`config.mk`:
```
export PLATFORM = ihp-sg13g2
export DESIGN_NAME = eq_coef_spi_flat
export DESIGN_NICKNAME = d
export VERILOG_FILES = /design/src/rtl/eq_coef_spi_if.sv /design/src/rtl/eq_coef_spi.sv /design/src/flat_wrapper.sv
export SDC_FILE = /design/constraint.sdc
export NUM_CORES = 1
export LEC_CHECK = 0
export BUFFER_PORTS_ARGS = -buffer_cell sg13g2_buf_2
export CAP_MARGIN = 20
export CORE_MARGIN = 20
export CORE_UTILIZATION = 53
export CTS_CLUSTER_SIZE = 8
export DETAILED_ROUTE_END_ITERATION = 12
export PLACE_DENSITY_LB_ADDON = 0.2
export SYNTH_ARGS = -nofsm -noshare
export SYNTH_HDL_FRONTEND = slang
export SYNTH_SLANG_ARGS = --single-unit
```
`constraint.sdc`:
```
create_clock -name clk -period 1.3 [get_ports clk]
set_input_delay 0.26 -clock clk [delete_from_list [all_inputs] [get_ports clk]]
set_output_delay 0.26 -clock clk [all_outputs]
set_load 0.005 [all_outputs]
```
`src/rtl/eq_coef_spi_if.sv`:
```
// SPI pin bundle between the host MCU (master) and the coefficient slave.
interface eq_coef_spi_if;
    logic sck;
    logic sdi;
    logic ce;
    logic sdo;

    modport master (output sck, output sdi, output ce, input sdo);
    modport slave  (input sck, input sdi, input ce, output sdo);
endinterface

```
`src/rtl/eq_coef_spi.sv`:
```
// Oversampled SPI slave loading a double-buffered equalizer coefficient bank;
// a frame commits only when exactly NBANDS*COEF_W bits arrived.
//
// state     | meaning
// ST_IDLE   | ce low, sck/sdi ignored, sdo driven 0
// ST_ACTIVE | ce high, shifting sdi into shadow and readback out on sdo
module eq_coef_spi #(
    parameter int NBANDS = 4,
    parameter int COEF_W = 8,
    localparam int FRAME_BITS = NBANDS * COEF_W
) (
    input  logic                  clk,
    input  logic                  nreset,
    eq_coef_spi_if.slave          spi,
    output logic [FRAME_BITS-1:0] coefs,
    output logic                  update,
    output logic                  frame_err,
    output logic                  busy
);
    localparam int CNT_W = $clog2(FRAME_BITS + 2);
    localparam logic [CNT_W-1:0] CNT_FULL = CNT_W'(FRAME_BITS);
    localparam logic [CNT_W-1:0] CNT_SAT  = CNT_W'(FRAME_BITS + 1);

    typedef enum logic {ST_IDLE, ST_ACTIVE} state_t;

    state_t                state_q;
    logic [2:0]            sck_q;
    logic [2:0]            ce_q;
    logic [1:0]            sdi_q;
    logic [CNT_W-1:0]      cnt_q, cnt_d;
    logic [FRAME_BITS-1:0] shadow_q;
    logic [FRAME_BITS-1:0] rb_q;
    logic [FRAME_BITS-1:0] coefs_q;
    logic                  update_q;
    logic                  err_q;

    logic sck_rise, sck_fall, ce_rise, ce_fall;

    // bit [1] is the synchronized level, bit [2] its previous value
    assign sck_rise = sck_q[1] & ~sck_q[2];
    assign sck_fall = ~sck_q[1] & sck_q[2];
    assign ce_rise  = ce_q[1] & ~ce_q[2];
    assign ce_fall  = ~ce_q[1] & ce_q[2];

    // Saturating at FRAME_BITS+1 keeps long frames distinguishable from exact ones.
    assign cnt_d = (cnt_q == CNT_SAT) ? cnt_q : cnt_q + 1'b1;

    always_ff @(posedge clk or negedge nreset) begin
        if (!nreset) begin
            state_q  <= ST_IDLE;
            sck_q    <= '0;
            ce_q     <= '0;
            sdi_q    <= '0;
            cnt_q    <= '0;
            shadow_q <= '0;
            rb_q     <= '0;
            coefs_q  <= '0;
            update_q <= 1'b0;
            err_q    <= 1'b0;
        end else begin
            sck_q    <= {sck_q[1:0], spi.sck};
            ce_q     <= {ce_q[1:0], spi.ce};
            sdi_q    <= {sdi_q[0], spi.sdi};
            update_q <= 1'b0;
            // ce edges win over a coincident sck edge, which is dropped
            if (ce_rise) begin
                state_q <= ST_ACTIVE;
                cnt_q   <= '0;
                rb_q    <= coefs_q;
            end else if (ce_fall) begin
                state_q <= ST_IDLE;
                if (cnt_q == CNT_FULL) begin
                    coefs_q  <= shadow_q;
                    update_q <= 1'b1;
                    err_q    <= 1'b0;
                end else begin
                    err_q <= 1'b1;
                end
            end else if (state_q == ST_ACTIVE) begin
                if (sck_rise) begin
                    shadow_q <= {shadow_q[FRAME_BITS-2:0], sdi_q[1]};
                    cnt_q    <= cnt_d;
                end else if (sck_fall) begin
                    rb_q <= {rb_q[FRAME_BITS-2:0], 1'b0};
                end
            end
        end
    end

    assign spi.sdo   = (state_q == ST_ACTIVE) & rb_q[FRAME_BITS-1];
    assign coefs     = coefs_q;
    assign update    = update_q;
    assign frame_err = err_q;
    assign busy      = (state_q == ST_ACTIVE);
endmodule

```
`src/flat_wrapper.sv`:
```
// flat-port wrapper written by rule: the top's interface ports become plain ports
module eq_coef_spi_flat 
#(
    parameter int NBANDS = 4,
    parameter int COEF_W = 8,
    localparam int FRAME_BITS = NBANDS * COEF_W
)
  (clk, nreset, coefs, update, frame_err, busy, spi_sck, spi_sdi, spi_ce, spi_sdo);
  eq_coef_spi_if spi_i ();
  input  logic clk;
  input  logic nreset;
  output logic [FRAME_BITS-1:0] coefs;
  output logic update;
  output logic frame_err;
  output logic busy;
  input wire logic [$bits(spi_i.sck)-1:0] spi_sck;
  input wire logic [$bits(spi_i.sdi)-1:0] spi_sdi;
  input wire logic [$bits(spi_i.ce)-1:0] spi_ce;
  output wire logic [$bits(spi_i.sdo)-1:0] spi_sdo;
  assign spi_i.sck = spi_sck;
  assign spi_i.sdi = spi_sdi;
  assign spi_i.ce = spi_ce;
  assign spi_sdo = spi_i.sdo;
  eq_coef_spi #(.NBANDS(NBANDS), .COEF_W(COEF_W)) u_core (.clk(clk), .nreset(nreset), .spi(spi_i), .coefs(coefs), .update(update), .frame_err(frame_err), .busy(busy));
endmodule
```
==> results of run 1 <==
## cell families (layout without fill, tap and decap cells)
kind of cell,Yosys count,in the layout,synth area share (%)
and+or+nand+nor,34,34,3.74
muxes,126,126,26.3
AOI/OAI and AO/OA,17,17,2.02
DFF,113,113,63.4
buffers and inverters,25,166,4.51
## sequential cells by signal (all words and copies together), names as in the netlist
register / flops
u_core.ce_q: 3
u_core.rb_q: 32
u_core.cnt_q: 6
u_core.frame_err: 1
u_core.busy: 1
u_core.shadow_q: 32
u_core.sdi_q: 2
u_core.sck_q: 3
u_core.coefs: 32
u_core.update: 1
## power by group
part	internal, mW	switching (mW)	total (mW)
Sequential	4.84	0.0622	4.90
Combinational	0.176	0.143	0.319
Clock	1.86	1.08	2.94
## timing repair
item / 4_1_cts / 5_1_grt
setup endpoints to repair: 0 / 7
setup buffers: 0 / 0
gates resized for setup: 0 / 1
endpoints found under the hold margin: 3 / 0
hold buffers: 3 / 0
## path summary, 6_finish.rpt
path	endpoint	slack (ns)	cells past startpoint
worst max-delay path	u_core.coefs[15]$_DFFE_PN0P_	0.11	6
worst min-delay path	u_core.shadow_q[0]$_DFFE_PN0P_	0.10	1
worst max register to register	u_core.coefs[15]$_DFFE_PN0P_	0.11	6
worst min register to register	u_core.ce_q[1]$_DFF_PN0_	0.19	0
max in group asynchronous	u_core.shadow_q[25]$_DFFE_PN0P_	0.78	3
min in group clk	u_core.ce_q[1]$_DFF_PN0_	0.19	0
## metrics by stage
stage,cells,hold slack [ns]
after floorplan,315,0.184
after global placement,389,0.184
after detailed placement,389,0.184
after CTS,456,0.104
after global routing,456,0.0804
final,456,0.105
## worst max-delay path, delay by kind of cell, from the launching register on
family | cells | cell delay, ns
flops | 1 | 0.22
simple gates | 3 | 0.41
buf+inv | 2 | 0.28
mux | 1 | 0.16
## cell usage in the layout, fill, tap and decap left out
master / instances
or4_1: 1
inv_1: 25
dfrbpq_1: 113
and2_1: 3
mux2_1: 122
or2_1: 1
nor2_1: 3
buf_1: 20
o21ai_1: 6
buf_2: 56
dlygate4sd3_1: 3
nand2_2: 1
a21o_1: 1
mux2_2: 4
and3_1: 1
a21oi_1: 6
a22oi_1: 1
nand4_1: 2
nor2b_1: 3
nand3b_1: 1
nand3_1: 3
nand2_1: 6
buf_4: 38
nor3_2: 2
nor3_1: 4
buf_8: 24
a221oi_1: 3
nand2b_1: 2
nor2_2: 1
## area by class of cell
type,count,area [um2]
Clock buffer,49,856
Sequential cell,113,5540
Clock inverter,15,81.6
Multi-Input combinational cell,177,2800
Timing Repair Buffer,92,963
Fill cell,723,5640
Inverter,10,54.4
## per-layer routing
metal	GRT usage, %	routed length, um	up-vias	share of wire [%]
Metal5	0	0	-	0
Metal3	10.7	5840	30	45
Metal4	0.0322	120	0	0.92
Metal1	-	-	1490	-
Metal2	16.3	7120	1270	54
==> results_dict.tcl, run 1 <==
set metrics [dict create \
    routed_via_density 6.12 \
    die_w_um 168 \
    insertion_delay_ns 0.42 \
    wl_per_cell_um 28.7 \
    crit_chain "nor3_2 > nand3_1 > nor3_2 > buf_2 > buf_4 > mux2_1" \
    clock.fmax_ghz 0.841 \
    end_kind "flip-flop" \
    min_period_over_period_pct 91.5 \
    cts_buffer_depth 3 \
    path_class "flip-flop to flip-flop" \
    required_ns 1.60 \
    gr-total-overflow 0 \
    dpl_cell_area_um2 9300 \
    syn_avg_cell_area_um2 27.7 \
    cp_slowest_cell "dfrbpq_1" \
    leakage_nw 431 \
    drv_fanout 1 \
    startpoint_type "flip-flop" \
    hp-class "input pin to async pin" \
    grtUsageTotal_pct 6.60 \
    chipHeight_um 168 \
    violations "max-fanout violations" \
    worst_pin_slew_ns 0.251 \
    io_pins 41 \
    synth.area.top_cells "dfrbpq_1 (63%), mux2_1 (25%), buf_16 (1.6%), buf_8 (1.4%), mux2_2 (0.91%)" \
    dieArea_um2 28300 \
    clkTransAtPathRegs_ns 0.04 \
    synth_nets 320 \
    fin_area_um2 10300 \
    cts_tree "built" \
    crit_fanout 8 \
    netlist_instances 315 \
    clockRootBuffer "buf_4" \
    ys_ff_latch 113 \
    arrival_ns 1.49 \
    setup_viol 0 \
    layout_setup_ws_ns 0.111 \
    cap_viol_max_count 0 \
    synth_top_cells_by_count "mux2_1 (122), dfrbpq_1 (113), inv_1 (10)" \
    synth_top_area_share_pct 63.4 \
    firstDrtPassIters 4 \
    final_antenna_net_count 0 \
    yosysWarnings 1 \
    power_mw 8.16 \
    antenna_cells 0 \
    ys.flop_type "dfrbpq_1" \
    drt-total-wl_um 13100 \
    yosysUniqueCellTypes 28 \
    cellPowerDensity_nw_per_um2 793 \
    place.gp.congestion 0.501 \
    grt_pass1_vias 3196 \
    slew_viol_final 0 \
    layout-drive-gt1-share_pct 27.6 \
    syn_to_final_growth_pct 17.9 \
    drt_iter0_drc 167 \
    ys_seq_area_share_pct 63.4 \
    final_hold_viol_count 0 \
    yosysTopAreaCell "dfrbpq_1" \
    crit_top_cell "nor3_2" \
    n_tap_cell 0 \
    fin_setup_tns_ns 0 \
    port_buffers 40 \
    cts_buffers 49 \
    row_count 33 \
    ir_drop_v 0.00749 \
    syn_area_um2 8730 \
    yosysMostFrequentCell "mux2_1" \
    finish.utilization_pct 64.6 \
    antenna_found_initial 0 \
    pre_cts_slack_ns 0.113 \
    cp_slowest_stage_delay_ns 0.22 \
    hpwlAfterDp_um 8850 \
    grt_max_degree 17 \
    rsz0062_at_grt "no" \
    r2r_start "u_core.cnt_q[1]$_DFFE_PN0P_" \
    grt_pass1_wl_um 21100 \
    status "finished, violations left" \
    post-route-drc-count 0 \
    nets 448 \
    period_minus_slack_ns 1.19 \
    numClockSinks 113 \
    slew_headroom_pct 90.0 \
    vias 2790 \
    finClkSkew_ns 0.00753 \
    cp-startpoint "u_core.cnt_q[1]$_DFFE_PN0P_" \
    start_util_pct 54.8 \
    cts-htree-levels 5 \
    core-area_um2 15900 \
]
No activity file was read; power rests on OpenSTA's default activity.
==> inputs of run 2 (changes only) <==
- CORE_ASPECT_RATIO: not set -> 0.8
- CTS_CLUSTER_SIZE: 8 -> 5
==> run 2 against run 1 <==
  * The run still ends with max-fanout violations unresolved
  * Utilization increased by 5.1 points
  * Routed wire length rose by 0.36%
  * First-iteration DRC count shrank 26%
  * Count of clock-buffer cells in the layout did not move
  * Combinational power decreased by 1%
  * Via count shrank 0.47%
  * Final area grew 6.3%
  * Clock power is 72% higher
  * Global-route usage down 0.068 points
  * Sequential share of layout area down 3.2 points
  * Power grew 26%
  * Final cell count grew 1.5%
  * Critical endpoint is now u_core.coefs[19]$_DFFE_PN0P_
  * Largest cell class unchanged
  * Largest power group is now the clock network
  * Highest routed layer unchanged
==> results_dict.tcl, run 2 (same netlist as run 1, synthesis figures left out) <==
set metrics [dict create \
    status "finished, violations left" \
    violations "max-fanout violations" \
    min_period_over_period_pct 94.9 \
    n_tap_cell 0 \
    cp_slowest_stage_delay_ns 0.22 \
    insertion_delay_ns 0.36 \
    post-route-drc-count 0 \
    required_ns 1.54 \
    metal4_usage_pct 0 \
    startpoint_type "flip-flop" \
    row_count 29 \
    crit_fanout 8 \
    end_kind "flip-flop" \
    chipHeight_um 155 \
    hp-class "input pin to async pin" \
    cp_top_family "simple AND/OR/NAND/NOR gates" \
    timing.rr.end "u_core.coefs[19]$_DFFE_PN0P_" \
    pre_cts_slack_ns 0.0545 \
    vias 2777 \
    syn_to_final_growth_pct 25.3 \
    nets 455 \
    worst_pin_slew_ns 0.219 \
    wl_per_cell_um 28.4 \
    fill_cells 646 \
    worst-path-buf-inv 2 \
    drt-total-wl_um 13100 \
    fin_setup_tns_ns 0 \
    hpwlAfterDp_um 9090 \
    place.gp.congestion 0.484 \
    cts_buffers 49 \
    metal3_usage_pct 10.8 \
    r2r_start "u_core.cnt_q[1]$_DFFE_PN0P_" \
    cellPowerDensity_nw_per_um2 942 \
    arrival_ns 1.47 \
    finClkSkew_ns 0.00467 \
    dieArea_um2 28400 \
    drt_iter0_drc 124 \
    layout_common_cells "mux2_1 (122), dfrbpq_1 (113), buf_2 (51)" \
    grt.busiest_layer "Metal2" \
    rsz0062_at_grt "yes" \
    io_pins 41 \
    finish.utilization_pct 69.7 \
    cts_tree "built" \
    crit_chain "nor3_2 > nand3_1 > nor3_2 > buf_4 > buf_4 > mux2_1" \
    seq_area_um2 5540 \
    clkTransAtPathRegs_ns 0.02 \
    layout_setup_ws_ns 0.0661 \
    port_buffers 40 \
    die_w_um 183 \
    cts_buffer_depth 3 \
    ff2ff_path_depth 6 \
    setup_viol 0 \
    routed_via_density 6.00 \
    gr-total-overflow 0 \
    use_metal2_pct 15.9 \
    path_class "flip-flop to flip-flop" \
    start_util_pct 55.6 \
    layout-drive-gt1-share_pct 26.1 \
    antenna_found_initial 0 \
    antenna_cells 0 \
    cp_slowest_cell "dfrbpq_1" \
    slew_headroom_pct 91.3 \
    final_hold_viol_count 0 \
    clock.fmax_ghz 0.810 \
    clockRootBuffer "buf_8" \
    grt_max_degree 17 \
    leakage_nw 396 \
    core-area_um2 15700 \
    grtUsageTotal_pct 6.53 \
    r2r_slack_ns 0.07 \
    final_antenna_net_count 0 \
    ir_drop_v 0.00686 \
    grt_pass1_vias 3187 \
    numClockSinks 113 \
    firstDrtPassIters 4 \
    grt_pass1_wl_um 21100 \
    cap_viol_max_count 0 \
    layout_commonest_cell "mux2_1" \
    slew_viol_final 0 \
    cp-startpoint "u_core.cnt_q[1]$_DFFE_PN0P_" \
    period_minus_slack_ns 1.23 \
    drv_fanout 1 \
    cts-htree-levels 5 \
    multi_input_area_um2 2800 \
]
-- run 2: cell count changes in the layout (fill, tap and decap cells not counted), sizes merged --
cell,change
buf,+7
-- run 2: where the power goes --
| part | switching [mW] | internal (mW) | total, mW |
|---|---|---|---|
| clock network | 1.39 | 3.67 | 5.06 |
| registers | 0.0707 | 4.85 | 4.92 |
| logic | 0.140 | 0.176 | 0.315 |
-- run 2: worst reg2reg max path, stage by stage, from the launching register on --
cell      delay, ns
dfrbpq_1       0.22
nor3_2         0.12
nand3_1        0.16
nor3_2         0.15
buf_4          0.16
buf_4          0.14
mux2_1         0.17
-- run 2: layout make-up --
class                   count  area share [%]
multi-input cells         177            25.6
clock inverters            15           0.747
inverters                  10           0.498
clock buffers              49            13.8
flip-flops and latches    113            50.6
repair buffers             99            8.80
-- run 2: worst max-delay path by stage --
stage | end | slack [ns] | cells past startpoint
after floorplan | u_core.coefs[10]$_DFFE_PN0P_ | 0.25 | 6
after global placement | u_core.coefs[5]$_DFFE_PN0P_ | 0.09 | 6
after detailed placement | u_core.coefs[19]$_DFFE_PN0P_ | 0.05 | 6
after CTS | u_core.coefs[16]$_DFFE_PN0P_ | 0.03 | 6
after global routing | u_core.coefs[4]$_DFFE_PN0P_ | -0.02 | 6
final | u_core.coefs[19]$_DFFE_PN0P_ | 0.07 | 6
-- run 2: routing by layer --
| layer | vias up | routed length [um] |
|---|---|---|
| Metal3 | 33 | 6030 |
| Metal4 | 0 | 133 |
| Metal5 | - | 0 |
| Metal1 | 1508 | - |
| Metal2 | 1236 | 6970 |
-- run 2: metrics by stage --
step / hold WS [ns] / instance area, um2 / std cells / total power, mW
2_1_floorplan: 0.184 / 8730 / 315 / 5.13
3_3_place_gp: 0.187 / 9290 / 396 / 5.26
3_5_place_dp: 0.189 / 9290 / 396 / 5.27
4_1_cts: 0.146 / 10900 / 463 / 10.3
5_1_grt: 0.122 / 10900 / 463 / 10.6
6_report: 0.150 / 10900 / 463 / 10.3
-- run 2: what timing repair did --
action                                 in CTS  in global routing
endpoints found under the hold margin       3                  0
hold buffers                                3                  0
setup endpoints to repair                   0                 15
gates resized for setup                     0                  3
setup buffers                               0                  0
==> inputs of run 3 (changes only) <==
- BUFFER_PORTS_ARGS: -buffer_cell sg13g2_buf_2 -> not set
- CELL_PAD_IN_SITES_DETAIL_PLACEMENT: not set -> 0
- CELL_PAD_IN_SITES_GLOBAL_PLACEMENT: not set -> 1
- DONT_BUFFER_PORTS: not set -> 1
- RECOVER_POWER: not set -> 50
==> run 3 against run 2 <==
  * The run still ends with max-fanout violations unresolved
  * Non-clock buffer count decreased by 62
  * Critical path type unchanged
  * Count of clock-buffer cells in the layout unchanged
  * Combinational power decreased by 23%
  * Hold slack got worse by 0.14 ns
  * Sequential share of layout area increased by 2.7 points
  * Global-route usage decreased by 0.18 points
  * Sequential power about the same
  * Final area decreased by 5.0%
  * Power decreased by 0.51%
  * Utilization decreased by 3.5 points
  * Clock power about the same
  * Clock skew increased by 0.0016 ns
==> results_dict.tcl, run 3 (same netlist as run 1, synthesis figures left out) <==
set metrics [dict create \
    status "finished, violations left" \
    violations "max-fanout violations" \
    metal2_length_um 6450 \
    port_buffers 0 \
    cap_viol_max_count 0 \
    place.gp.congestion 0.482 \
    hp-class "input pin to async pin" \
    slew_viol_final 0 \
    dieArea_um2 28400 \
    cp-startpoint "u_core.cnt_q[1]$_DFFE_PN0P_" \
    finClkSkew_ns 0.00629 \
    layout_common_cells "mux2_1 (122), dfrbpq_1 (113), buf_8 (37)" \
    firstDrtPassIters 4 \
    crit_chain "nor3_2 > nand3_1 > nor3_2 > buf_8 > buf_2 > mux2_1" \
    final_hold_viol_count 0 \
    power_mw 10.2 \
    end_kind "flip-flop" \
    ff2ff_path_depth 6 \
    r2r_start "u_core.cnt_q[1]$_DFFE_PN0P_" \
    cts_buffer_depth 3 \
    antenna_found_initial 0 \
    drv_fanout 1 \
    n_tap_cell 0 \
    ir_drop_v 0.00807 \
    vias 2592 \
    dp_cells 332 \
    routed_via_density 6.46 \
    grtUsageTotal_pct 6.35 \
    path_class "flip-flop to flip-flop" \
    required_ns 1.54 \
    cts_tree "built" \
    row_count 29 \
    io_pins 41 \
    drt_iter0_drc 129 \
    clockRootBuffer "buf_8" \
    final_cells 401 \
    period_minus_slack_ns 1.22 \
    cp_slowest_stage_delay_ns 0.22 \
    cts_buffers 49 \
    min_period_over_period_pct 93.5 \
    core-area_um2 15700 \
    crit_fanout 8 \
    cts-htree-levels 5 \
    grt_pass1_wl_um 20200 \
    post-route-drc-count 0 \
    cp_slowest_cell "dfrbpq_1" \
    die_w_um 183 \
    grt_pass1_vias 2923 \
    critical_path.endpoint "u_core.coefs[16]$_DFFE_PN0P_" \
    chipHeight_um 155 \
    crit_top_cell "nor3_2" \
    syn_to_final_growth_pct 19.0 \
    start_util_pct 55.6 \
    clkTransAtPathRegs_ns 0.02 \
    drt-total-wl_um 12500 \
    arrival_ns 1.45 \
    grt_max_degree 114 \
    final_antenna_net_count 0 \
    insertion_delay_ns 0.36 \
    antenna_cells 0 \
    leakage_nw 425 \
    timing.rr.end "u_core.coefs[16]$_DFFE_PN0P_" \
    worst_pin_slew_ns 0.224 \
    wl_metal4_um 120 \
    hpwlAfterDp_um 7640 \
    wl_metal3_um 5970 \
    layout-drive-gt1-share_pct 19.0 \
    setup_viol 0 \
    nets 393 \
    gr-total-overflow 0 \
    clock.fmax_ghz 0.823 \
    startpoint_type "flip-flop" \
    cellPowerDensity_nw_per_um2 987 \
    r2r_slack_ns 0.08 \
    wl_per_cell_um 31.3 \
    slew_headroom_pct 91.0 \
    numClockSinks 113 \
    finish.utilization_pct 66.2 \
    layout_commonest_cell "mux2_1" \
]
-- run 3: layout make-up --
type                       instances  area, um2
fill                             669       5300
clock inverter                    15       81.6
inverter                          10       56.2
sequential                       113       5540
clock buffer                      49       1500
multi-input combinational        177       2800
timing repair buffer              37        408
-- run 3: worst min-delay path by stage --
| stage | from | endpoint | cells after the start |
|---|---|---|---|
| floorplan | u_core.ce_q[0]$_DFF_PN0_ | u_core.ce_q[1]$_DFF_PN0_ | 0 |
| global placement | u_core.ce_q[0]$_DFF_PN0_ | u_core.ce_q[1]$_DFF_PN0_ | 0 |
| detailed placement | u_core.sck_q[0]$_DFF_PN0_ | u_core.sck_q[1]$_DFF_PN0_ | 0 |
| CTS | nreset | u_core.shadow_q[13]$_DFFE_PN0P_ | 0 |
| global route | nreset | u_core.shadow_q[13]$_DFFE_PN0P_ | 0 |
| finish | nreset | u_core.shadow_q[13]$_DFFE_PN0P_ | 0 |
-- run 3: worst max-delay path, delay by kind of cell, from the launching register on --
| family | cells | cell delay, ns |
|---|---|---|
| buffers and inverters | 2 | 0.27 |
| DFF | 1 | 0.22 |
| muxes | 1 | 0.18 |
| and+or+nand+nor | 3 | 0.42 |
-- run 3: where the power goes --
part           switching [mW]  internal (mW)  total (mW)
combinational          0.0870          0.154       0.241
clock                    1.41           3.67        5.08
sequential             0.0663           4.85        4.92
total                    1.57           8.68        10.2
-- run 3: per-layer routing --
metal | global-route usage (%) | share of wire, %
Metal2 | 15.2 | 51
Metal4 | 0 | 0.96
Metal3 | 10.7 | 48
Metal5 | 0 | 0
-- run 3: what timing repair did --
| item | in CTS | in global routing |
|---|---|---|
| hold buffers | 3 | 0 |
| endpoints found under the setup margin | 0 | 33 |
| setup buffers | 0 | 2 |
| resized for setup | 0 | 2 |
| hold endpoints to repair | 3 | 0 |
-- run 3: per-stage QoR --
| step | cell area [um2] | setup TNS (ns) | worst slack [ns] | hold WS (ns) |
|---|---|---|---|---|
| 2_1_floorplan | 8730 | 0 | 0.254 | 0.184 |
| 3_3_place_gp | 8730 | 0 | 0.0655 | 0.186 |
| 3_5_place_dp | 8730 | 0 | 0.0569 | 0.185 |
| 4_1_cts | 10400 | 0 | 0.0476 | 0.0391 |
| 5_1_grt | 10400 | -0.00164 | -0.00164 | 0.0418 |
| 6_report | 10400 | 0 | 0.0846 | 0.0108 |
